[src/rtl/step_controller_if.sv]
// -----------------------------------------------------------------------------
// step_controller_if
//   The CPU-side link between step_controller and the LiteCPU core.
//
//   Handshake: cpu_en is the core's clock enable. The core may assert
//   instr_done (with halt_in and pc describing the retiring instruction) only
//   in a cycle where cpu_en is 1. The controller treats instr_done with
//   cpu_en=0 as meaningless. cpu_en drops in the cycle after the retiring
//   instr_done, so an instruction is never cut short.
//
//   Signals:
//     cpu_en      controller -> core   clock enable
//     instr_done  core -> controller   instruction retires this cycle
//     halt_in     core -> controller   retiring instruction is HALT
//     pc          core -> controller   address of retiring instruction
//
//   Modports: master = controller side, slave = core side.
// -----------------------------------------------------------------------------
interface step_controller_if #(
   parameter int ADDR_W = 8
) ();
   logic              cpu_en;
   logic              instr_done;
   logic              halt_in;
   logic [ADDR_W-1:0] pc;

   modport master (output cpu_en, input instr_done, input halt_in, input pc);
   modport slave  (input cpu_en, output instr_done, output halt_in, output pc);
endinterface

[src/rtl/step_controller.sv]
// -----------------------------------------------------------------------------
// step_controller
//   Run/single-step controller for the LiteCPU core. Consumes the debouncer's
//   step and run/stop press pulses and drives the CPU clock enable so the
//   core either free-runs or retires exactly one instruction per step press.
//   Step presses arriving during a step are queued in a saturating counter.
//
//   Optional feature (macro STEP_CTRL_BREAK_EN): breakpoint comparator that
//   stops free-run when the instruction at bp_addr retires. Without the macro
//   pc/bp_addr/bp_valid are ignored and bp_hit is tied low.
//
//   Ports:
//     clk, rst_n  clock, asynchronous active-low reset
//     step_in     step press pulse (one event per rising edge)
//     run_in      run/stop press pulse (one toggle per rising edge)
//     cpu         step_controller_if.master (cpu_en, instr_done, halt_in, pc)
//     bp_addr     breakpoint address
//     bp_valid    breakpoint armed
//     state       00 HALT, 01 STEP, 10 RUN (FSM state, also for debug)
//     pending     queued step requests
//     step_cnt    instructions retired since reset (wraps)
//     bp_hit      one-cycle pulse on breakpoint stop
// -----------------------------------------------------------------------------
module step_controller #(
   parameter int PEND_W = 3,
   parameter int CNT_W  = 16,
   parameter int ADDR_W = 8
) (
   input  logic                 clk,
   input  logic                 rst_n,
   input  logic                 step_in,
   input  logic                 run_in,
   step_controller_if.master    cpu,
   input  logic [ADDR_W-1:0]    bp_addr,
   input  logic                 bp_valid,
   output logic [1:0]           state,
   output logic [PEND_W-1:0]    pending,
   output logic [CNT_W-1:0]     step_cnt,
   output logic                 bp_hit
);

   typedef enum logic [1:0] {
      ST_HALT = 2'b00,
      ST_STEP = 2'b01,
      ST_RUN  = 2'b10
   } state_e;

   state_e             state_q, state_d;
   logic [PEND_W-1:0]  pending_q, pending_d;
   logic [CNT_W-1:0]   step_cnt_q;
   logic               run_req_q, run_req_d;
   logic               stop_req_q, stop_req_d;
   logic               bp_hit_q, bp_hit_d;
   logic               step_q, run_q;

   logic step_ev, run_ev, retire, bp_match;

   // Edge registers reset to 1 so a button held through reset release
   // does not produce a spurious event.
   assign step_ev = step_in & ~step_q;
   assign run_ev  = run_in  & ~run_q;
   assign retire  = cpu.instr_done & cpu.cpu_en;

`ifdef STEP_CTRL_BREAK_EN
   assign bp_match = bp_valid && (cpu.pc == bp_addr);
`else
   assign bp_match = 1'b0;
   logic unused_bp;
   assign unused_bp = ^{bp_addr, bp_valid, cpu.pc};
`endif

   always_ff @(posedge clk or negedge rst_n) begin
      if (!rst_n) begin
         state_q    <= ST_HALT;
         pending_q  <= '0;
         step_cnt_q <= '0;
         run_req_q  <= 1'b0;
         stop_req_q <= 1'b0;
         bp_hit_q   <= 1'b0;
         step_q     <= 1'b1;
         run_q      <= 1'b1;
      end else begin
         state_q    <= state_d;
         pending_q  <= pending_d;
         run_req_q  <= run_req_d;
         stop_req_q <= stop_req_d;
         bp_hit_q   <= bp_hit_d;
         step_q     <= step_in;
         run_q      <= run_in;
         if (retire) step_cnt_q <= step_cnt_q + 1'b1;
      end
   end

   always_comb begin
      state_d    = state_q;
      pending_d  = pending_q;
      run_req_d  = run_req_q;
      stop_req_d = stop_req_q;
      bp_hit_d   = 1'b0;

      case (state_q)
         ST_HALT: begin
            if (run_ev) begin
               // run beats a simultaneous step; the step is discarded
               state_d    = ST_RUN;
               pending_d  = '0;
               run_req_d  = 1'b0;
               stop_req_d = 1'b0;
            end else if (step_ev || (pending_q != '0)) begin
               state_d = ST_STEP;
               // a fresh press is consumed directly; otherwise pop the queue
               if (!step_ev) pending_d = pending_q - 1'b1;
            end
         end
         ST_STEP: begin
            if (step_ev && (pending_q != '1)) pending_d = pending_q + 1'b1;
            if (run_ev) run_req_d = 1'b1;
            if (cpu.instr_done) begin
               state_d   = (run_req_q || run_ev) ? ST_RUN : ST_HALT;
               run_req_d = 1'b0;
            end
         end
         ST_RUN: begin
            if (run_ev) stop_req_d = 1'b1;
            if (cpu.instr_done && bp_match) begin
               state_d    = ST_HALT;
               stop_req_d = 1'b0;
               bp_hit_d   = 1'b1;
            end else if (cpu.instr_done && (stop_req_q || run_ev)) begin
               state_d    = ST_HALT;
               stop_req_d = 1'b0;
            end
         end
         default: state_d = ST_HALT;
      endcase

      // HALT instruction overrides everything and flushes all requests
      if (retire && cpu.halt_in) begin
         state_d    = ST_HALT;
         pending_d  = '0;
         run_req_d  = 1'b0;
         stop_req_d = 1'b0;
         bp_hit_d   = 1'b0;
      end
   end

   assign cpu.cpu_en = (state_q != ST_HALT);
   assign state      = state_q;
   assign pending    = pending_q;
   assign step_cnt   = step_cnt_q;
   assign bp_hit     = bp_hit_q;

endmodule

[src/flat_wrapper.sv]
// flat-port wrapper written by rule: the top's interface ports become plain ports
module step_controller_flat 
#(
   parameter int PEND_W = 3,
   parameter int CNT_W  = 16,
   parameter int ADDR_W = 8
)
  (clk, rst_n, step_in, run_in, bp_addr, bp_valid, state, pending, step_cnt, bp_hit, cpu_cpu_en, cpu_instr_done, cpu_halt_in, cpu_pc);
  step_controller_if #(.ADDR_W(ADDR_W)) cpu_i ();
  input  logic clk;
  input  logic rst_n;
  input  logic step_in;
  input  logic run_in;
  input  logic [ADDR_W-1:0] bp_addr;
  input  logic bp_valid;
  output logic [1:0] state;
  output logic [PEND_W-1:0] pending;
  output logic [CNT_W-1:0] step_cnt;
  output logic bp_hit;
  output wire logic [$bits(cpu_i.cpu_en)-1:0] cpu_cpu_en;
  input wire logic [$bits(cpu_i.instr_done)-1:0] cpu_instr_done;
  input wire logic [$bits(cpu_i.halt_in)-1:0] cpu_halt_in;
  input wire logic [$bits(cpu_i.pc)-1:0] cpu_pc;
  assign cpu_cpu_en = cpu_i.cpu_en;
  assign cpu_i.instr_done = cpu_instr_done;
  assign cpu_i.halt_in = cpu_halt_in;
  assign cpu_i.pc = cpu_pc;
  step_controller #(.PEND_W(PEND_W), .CNT_W(CNT_W), .ADDR_W(ADDR_W)) u_core (.clk(clk), .rst_n(rst_n), .step_in(step_in), .run_in(run_in), .cpu(cpu_i), .bp_addr(bp_addr), .bp_valid(bp_valid), .state(state), .pending(pending), .step_cnt(step_cnt), .bp_hit(bp_hit));
endmodule
[config.mk]
export PLATFORM = asap7
export DESIGN_NAME = step_controller_flat
export DESIGN_NICKNAME = d
export VERILOG_FILES = /design/src/rtl/step_controller_if.sv /design/src/rtl/step_controller.sv /design/src/flat_wrapper.sv
export SDC_FILE = /design/constraint.sdc
export NUM_CORES = 1
export LEC_CHECK = 0
export ABC_AREA = 0
export BUFFER_PORTS_ARGS = -buffer_cell BUFx2_ASAP7_75t_R
export CORE_MARGIN = 1
export CORE_UTILIZATION = 53
export CORNER = TC
export DETAILED_ROUTE_END_ITERATION = 6
export GPL_ROUTABILITY_DRIVEN = 0
export PLACE_DENSITY = 0.81
export RECOVER_POWER = 50
export REMOVE_ABC_BUFFERS = 1
export SYNTH_ARGS = -nofsm -noshare
export SYNTH_HDL_FRONTEND = slang
export SYNTH_SLANG_ARGS = --single-unit
[constraint.sdc]
# times in ps, capacitances in fF
create_clock -name clk -period 330 [get_ports clk]
set_input_delay 16.5 -clock clk [delete_from_list [all_inputs] [get_ports clk]]
set_output_delay 16.5 -clock clk [all_outputs]
set_load 5 [all_outputs]
==> impl_results.md, run 1 <==
- Status: finished, final reports clean
- Worst EP required: 362 ps
- Starting Density: 0.545
- Sw Share: 0.455
- VDD IR max: approximately 5.6 mV
- CP Launch Type: register
- Placed cell areas: approximately 25 µm²
- Largest net degree at the start of global routing: 24
- Inst Count DP: around 230
- Worst Tran Pin Value: 99.5 ps
- Post-synthesis area per instance: 0.153 µm²
- GRT Util Overall: 0.0695
- Crit path capture type: register
- Later-pin clock latency in the skew report: roughly 51 ps
- Total power density per cell area: 19000 nW/µm²
- WL M4: 30 µm
- Combinational power share: 0.569
- Layout Cells excl Fill: about 250
- Site Rows: 23
- PortBufs: 27
- Drt total wl: 368 µm
- Synth area leaders: DFFASRHQNx1 45%, INVx1 5.0%, XNOR2x1 5.0%
- Final setup violation count: 0
- Reg2Reg Depth: 4
- Final Net Count: 226
- HP Start: cpu_instr_done
- Ant diodes: 0
- Area delta synth->final: 24.6%
- DRT Pass-1 Iters: 3
- Slew headroom: 0.689
- Clock network power share: 0.098
- Post-synth ARST share: 1.00
- GR Overflow Total: 0
- Dominant cell type by area after synthesis: DFFASRHQNx1
- Internal: between 200 and 300 µW
- Worst-path clk slew: 44 ps
- Setup TNS: 0 ps
- Share of cells above drive strength 1: 0.361
- Commonest cells in the netlist: 25 x DFFASRHQNx1, 24 x INVx1, 8 x OR3x1
- Number of global-route vias before repair: 1452
- Min cycle time layout: ~280 ps
- Total CTS buffers: 3
- Main synth FF type: DFFASRHQNx1
- Cells after synthesis: 139
- DRT iter0 DRCs: 10
- Worst hold path type: in -> reg
- Longest Clk Path Bufs: 2
- Sequential power share: 0.333
- Drt drc: 0
- Die Y: 8.32 µm
- Die area: between 60 and 70 µm²
- RR Endpoint: u_core.step_cnt[9]
- Clk_skew: a little under 6 ps
- Worst Path Max Fanout: 7
- Yosys cell types: 32
- DP HPWL: 286 µm
- Routed len/inst: between 1 and 1.5 µm
- FF-to-FF setup slack: 53 ps
- Top sig layer: M5
- Fin area: approximately 26 µm²
- Synth top area share: 0.447
- Top-count cell post-synth: DFFASRHQNx1
- Setup CP Type: reg -> reg
- Worst Path Arrival: 309 ps
- Synth Warn #: 1
- Die span in x: 8.32 µm
- Yosys reg bits: 25
- Max-slew violations: 0
- Netlist Area Pre-Place: 21.2 µm²
- Max-cap violations: 0
- Switching pwr: 229 µW
- # H-tree levels: 1
- Pleak: 0.0157 µW
- Final hold viol count: 0
- Worst R2R Start: u_core.step_cnt[1]
- DRT M2 WL: 128 µm
- Tcrit/Tclk final: 0.841
- Post-DRT Antenna Nets: 0
- Clk sink count: 25
- Setup WS pre-CTS: 56.5 ps
- Root buffer cell: BUFx2
- Post-synthesis sequential area ratio: 0.447
- Setup Fix Bufs, Post-CTS: 0
- Wire length on M3: 195 µm
- Max Clk Rate: 3600 MHz
- First-pass GRT wire length: 624 µm
- Core Area: 38.9 µm²
- Fin worst setup slack: 52.6 ps
- Hold EP: u_core.step_cnt[0]
- Via count: 1482
- CTS tree: built
- Top-level port count: 46
- Avg Vias per Cell: 5.98
- Worst Hold Path Cells: 3
- RSZ-0062 raised after global routing: no
power groups by stage:
stage / Combinational [µW] / Clock, µW / Sequential (µW)
CTS: 290 / 49.8 / 168
finish: 286 / 49.3 / 167
global route: 298 / 51.7 / 171
global placement: 283 / 0 / 169
floorplan: 222 / 0 / 172
detailed placement: 287 / 0 / 172
sequential cells by signal, summed over array words and instances, names as in the netlist:
name,flops
u_core.stop_req_q,1
u_core.run_req_q,1
u_core.state,2
u_core.pending,3
u_core.step_cnt,16
u_core.step_q,1
u_core.run_q,1
cell type report:
| cell class | instances | area (µm²) |
|---|---|---|
| clock buffer | 4 | 0.423 |
| sequential | 25 | 9.48 |
| tie | 26 | 1.14 |
| timing repair buffer | 40 | 2.95 |
| multi-input combinational | 82 | 9.99 |
| inverter | 25 | 1.11 |
| tap | 46 | 1.34 |
| fill | 231 | 12.5 |
placed cells by master (no fill, tap or decap), drive strengths merged, types with 3 or more instances in the layout:
| cell | netlist | routed |
|---|---|---|
| AND2 | 6 | 6 |
| OAI21 | 5 | 5 |
| OA21 | 5 | 5 |
| NAND2 | 5 | 5 |
| INV | 25 | 25 |
| OR4 | 9 | 9 |
| TIEHI | 1 | 25 |
| OR5 | 3 | 3 |
| DFFASRHQN | 25 | 25 |
| BUF | 5 | 44 |
| AND3 | 6 | 6 |
| OA31 | 4 | 4 |
| OR3 | 8 | 8 |
| AO21 | 4 | 4 |
| XNOR2 | 12 | 12 |
cells by family after synthesis:
group                  Yosys count  share of synthesized area
XOR/XNOR                        13                      0.102
AND/OR/NAND/NOR                 42                      0.196
flip-flops                      25                      0.447
other                            2                    0.00413
buffers and inverters           30                     0.0750
AO/OA/AOI/OAI                   27                      0.175
through the flow:
| stage | power [µW] | util | hold slack (ps) |
|---|---|---|---|
| CTS | 508 | 0.681 | 7.91 |
| detailed placement | 459 | 0.649 | 24.4 |
| finish | 503 | 0.679 | 8.11 |
| global route | 521 | 0.679 | 7.25 |
| floorplan | 395 | - | -10.2 |
| global placement | 452 | 0.649 | 23.9 |
critical path: stages, from the launching register on:
cell and delay [ps]:
DFFASRHQNx1 81, OR4x1 47, OR4x2 59, OR5x1 56, XNOR2x1 15
how the worst max path moves through the flow:
| stage | startpoint | to | slack, ps | cells after the start |
|---|---|---|---|---|
| 6_report | u_core.step_cnt[1] | u_core.step_cnt[9] | 53 | 4 |
| 5_1_grt | u_core.step_cnt[1] | u_core.step_cnt[9] | 47 | 4 |
| 4_1_cts | u_core.step_cnt[1] | u_core.step_cnt[9] | 52 | 4 |
| 3_5_place_dp | u_core.step_cnt[7] | u_core.step_cnt[15] | 56 | 4 |
| 3_3_place_gp | u_core.step_cnt[7] | u_core.step_cnt[15] | 60 | 4 |
| 2_1_floorplan | u_core.state[1] | u_core.step_cnt[9] | 54 | 4 |
timing repair:
action,in CTS,in global routing
gates resized for setup,0,0
endpoints found under the hold margin,27,0
hold buffers,11,0
routing by layer:
layer	up-vias	track usage
M7	-	0
M6	0	0
M5	0	0.0199
M4	19	0.0226
M3	80	0.150
M2	821	0.145
M1	562	-
(Power assumes the default switching activity.)
==> run 2: changes to the inputs <==
--- a/config.mk
+++ b/config.mk
@@ -5,14 +5,14 @@
 export SDC_FILE = /design/constraint.sdc
 export NUM_CORES = 1
 export LEC_CHECK = 0
-export ABC_AREA = 0
+export ABC_AREA = 1
 export BUFFER_PORTS_ARGS = -buffer_cell BUFx2_ASAP7_75t_R
 export CORE_MARGIN = 1
-export CORE_UTILIZATION = 53
+export CORE_UTILIZATION = 49
 export CORNER = TC
 export DETAILED_ROUTE_END_ITERATION = 6
 export GPL_ROUTABILITY_DRIVEN = 0
-export PLACE_DENSITY = 0.81
+export PLACE_DENSITY = 0.78
 export RECOVER_POWER = 50
 export REMOVE_ABC_BUFFERS = 1
 export SYNTH_ARGS = -nofsm -noshare
==> constraint.sdc (replaced) <==
# times in ps, capacitances in fF
create_clock -name clk -period 240 [get_ports clk]
set_input_delay 12 -clock clk [delete_from_list [all_inputs] [get_ports clk]]
set_output_delay 12 -clock clk [all_outputs]
set_load 5 [all_outputs]
==> run 2 against run 1 <==
Cell count grew 22%. Clock-buffer cell count shrank 1. Utilization shrank 2.5 points. Power grew 36%. Routed wire length grew 7.9%.
==> impl_results.md, run 2 <==
- FF-to-FF setup slack: 3 ps (was 53 ps)
- Clock network power share: 0.080 (was 0.098)
- Top-count cell post-synth: INVx1 (was DFFASRHQNx1)
- Starting Density: 0.506 (was 0.545)
- First-pass GRT wire length: 652 µm (was 624 µm)
- Commonest non-fill, non-tap cells in the layout: 40 x BUFx2, 29 x INVx1, 26 x NOR2x1, 25 x DFFASRHQNx1, 25 x TIEHIx1 (was 41 x BUFx2, 25 x DFFASRHQNx1, 25 x TIEHIx1, 24 x INVx1, 8 x OR3x1)
- GRT Util Overall: 0.0647 (was 0.0695)
- DP HPWL: 304 µm (was 286 µm)
- Clk sink count: 25 (unchanged)
- Avg Vias per Cell: 5.29 (was 5.98)
- Clk_skew: 4.76 ps (was 5.83 ps)
- CTS tree: built (unchanged)
- Worst Path Max Fanout: 4 (was 7)
- Setup CP Type: reg -> reg (unchanged)
- Max reg flops: 16 (unchanged)
- Largest net degree at the start of global routing: 24 (unchanged)
- Fin util: 0.654 (was 0.679)
- Worst EP required: 278 ps (was 362 ps)
- Worst hold slack: 3.49 ps (was 8.11 ps)
- Total CTS buffers: 3 (unchanged)
- Tcrit/Tclk final: 0.988 (was 0.841)
- Max Clk Rate: 4220 MHz (was 3600 MHz)
- Worst setup path end: u_core.pending[1] (was u_core.step_cnt[9])
- Yosys reg bits: 25 (unchanged)
- Worst Path Arrival: 275 ps (was 309 ps)
- Slew headroom: 0.681 (was 0.689)
- Top-level port count: 46 (unchanged)
- Die span in x: 8.91 µm (was 8.32 µm)
- Worst hold path type: in -> reg (unchanged)
- Number of global-route vias before repair: 1513 (was 1452)
- Min cycle time layout: 237 ps (was 277 ps)
- Share of cells above drive strength 1: 0.373 (was 0.361)
- WL M4: 23 µm (was 30 µm)
- Drt total wl: 397 µm (was 368 µm)
- Post-synthesis sequential area ratio: 0.404 (was 0.447)
- Max-cap violations: 0 (unchanged)
- Synth top area share: 0.404 (was 0.447)
- Drt drc: 0 (unchanged)
- Netlist Area Pre-Place: 23.4 µm² (was 21.2 µm²)
- Worst-path clk slew: 45 ps (was 44 ps)
- PortBufs: 27 (unchanged)
- DRT Pass-1 Iters: 3 (unchanged)
- Root buffer cell: BUFx2 (unchanged)
- Internal: 354 µW (was 274 µW)
- CP Launch Type: register (unchanged)
- Sequential power share: 0.260 (was 0.333)
- Die area: 79.5 µm² (was 69.3 µm²)
- GR Overflow Total: 0 (unchanged)
- Status: finished, final reports clean (unchanged)
- Crit path launch: u_core.state[1] (was u_core.step_cnt[1])
- Synth area leaders: DFFASRHQNx1 40%, NOR2x1 10%, XOR2x2 9.6% (was DFFASRHQNx1 45%, INVx1 5.0%, XNOR2x1 5.0%)
- Sw Share: 0.482 (was 0.455)
- RSZ-0062 raised after global routing: yes (was no)
- Post-DRT Antenna Nets: 0 (unchanged)
- VDD IR max: 5.10 mV (was 5.57 mV)
- DRT M2 WL: 149 µm (was 128 µm)
- Main synth FF type: DFFASRHQNx1 (unchanged)
- Worst R2R Start: u_core.state[1] (was u_core.step_cnt[1])
- Final hold viol count: 0 (unchanged)
- Site Rows: 25 (was 23)
- Final Net Count: 276 (was 226)
- Commonest non-fill, non-tap cell in the layout: BUFx2 (unchanged)
- DRT iter0 DRCs: 28 (was 10)
- Longest Clk Path Bufs: 2 (unchanged)
- Yosys cell types: 24 (was 32)
- Cells after synthesis: 172 (was 139)
- RR Endpoint: u_core.pending[1] (was u_core.step_cnt[9])
- Via count: 1599 (was 1482)
- Combinational power share: 0.660 (was 0.569)
- Dominant cell type by area after synthesis: DFFASRHQNx1 (unchanged)
- Multi-input gate area: 12.2 µm² (was 9.99 µm²)
- Reg area: 9.48 µm² (unchanged)
- Post-synth ARST share: 1.00 (unchanged)
- Wire length on M3: 206 µm (was 195 µm)
- Commonest cells in the netlist: 29 x INVx1, 27 x NOR2x1, 25 x DFFASRHQNx1 (was 25 x DFFASRHQNx1, 24 x INVx1, 8 x OR3x1)
- Reg2Reg Depth: 7 (was 4)
- Area delta synth->final: 29.2% (was 24.6%)
- Routed len/inst: 1.31 µm (was 1.48 µm)
- Core Area: 46.3 µm² (was 38.9 µm²)
- Final setup violation count: 0 (unchanged)
- Total power density per cell area: 22600 nW/µm² (was 19000 nW/µm²)
- Fill cells: 264 (was 231)
- Switching pwr: 330 µW (was 229 µW)
- Synth Warn #: 1 (unchanged)
- Max-slew violations: 0 (unchanged)
- Post-synthesis area per instance: 0.136 µm² (was 0.153 µm²)
- Worst Tran Pin Value: 102 ps (was 99.5 ps)
- Ant diodes: 0 (unchanged)
- Pleak: 0.0218 µW (was 0.0157 µW)
- Die Y: 8.91 µm (was 8.32 µm)
- # H-tree levels: 1 (unchanged)
- Later-pin clock latency in the skew report: 51 ps (about the same)
- Crit path capture type: register (unchanged)
-- run 2: cell count changes in the layout (fill, tap and decap cells not counted), sizes merged, moves of 9 or more --
| cell | change |
|---|---|
| BUF | +14 |
| OR4 | -9 |
| XNOR2 | -12 |
| NOR2 | +27 |
| XOR2 | +13 |
| NAND2 | +19 |
-- run 2: power groups by stage --
stage	Combinational [µW]	Sequential [µW]	Clock, µW
2_1_floorplan	324	189	0
3_3_place_gp	423	185	0
3_5_place_dp	425	186	0
4_1_cts	431	182	56.5
5_1_grt	471	180	59.0
6_report	451	178	54.6
-- run 2: what timing repair did --
item | in CTS | in global routing
setup buffers | 0 | 4
resized for setup | 1 | 3
endpoints found under the hold margin | 28 | 0
hold buffers | 11 | 0
setup endpoints to repair | 1 | 9
pin swaps | 0 | 4
cloned | 0 | 1
-- run 2: critical path, stage by stage, from the launching register on --
cell and delay (ps):
DFFASRHQNx1 88, BUFx3 34, INVx2 14, AOI211x1 12
AND2x2 27, INVx1 15, NAND2x1 17, OAI21x1 15
-- run 2: cells by family after synthesis --
kind of cell    synth area share
other cells              0.00373
buf+inv                   0.0834
xor+xnor                  0.0958
compound gates             0.134
simple gates               0.279
flops                      0.404
-- run 2: worst min-delay path by stage --
stage | startpoint | to | slack, ps | cells after the start
3_5_place_dp | step_in | u_core.step_q | 20 | 1
2_1_floorplan | rst_n | u_core.run_q | -15 | 0
5_1_grt | cpu_halt_in | u_core.run_req_q | 3 | 4
3_3_place_gp | step_in | u_core.step_q | 20 | 1
6_report | cpu_halt_in | u_core.stop_req_q | 3 | 4
4_1_cts | cpu_instr_done | u_core.step_cnt[10] | 1 | 3
-- run 2: final cells by class --
cell class | count | share of cell area
tap | 50 | 0.0482
clock buffer | 3 | 0.00723
tie | 26 | 0.0376
timing repair buffer | 55 | 0.141
multi-input combinational | 110 | 0.402
inverter | 32 | 0.0477
sequential | 25 | 0.313
clock inverter | 1 | 0.00289
-- run 2: metrics by stage --
step | setup TNS, ps | power, µW | instances | area (µm²) | setup WS, ps
after detailed placement | 0 | 611 | 282 | 28.5 | 1.41
after global placement | 0 | 608 | 282 | 28.5 | 4.38
after global routing | -4.77 | 710 | 302 | 30.3 | -2.87
after floorplan | -138 | 512 | 192 | 24.0 | -17.0
after CTS | 0 | 669 | 297 | 29.7 | 0.284
final | 0 | 684 | 302 | 30.3 | 2.77
-- run 2: metal layers --
| metal | up-vias | GRT usage | part of all wire |
|---|---|---|---|
| M2 | 854 | 0.139 | 0.38 |
| M3 | 69 | 0.134 | 0.52 |
| M7 | - | 0 | 0 |
| M5 | 0 | 0.0280 | 0.043 |
| M4 | 23 | 0.0136 | 0.058 |
| M1 | 653 | - | - |
| M6 | 0 | 0 | 0 |
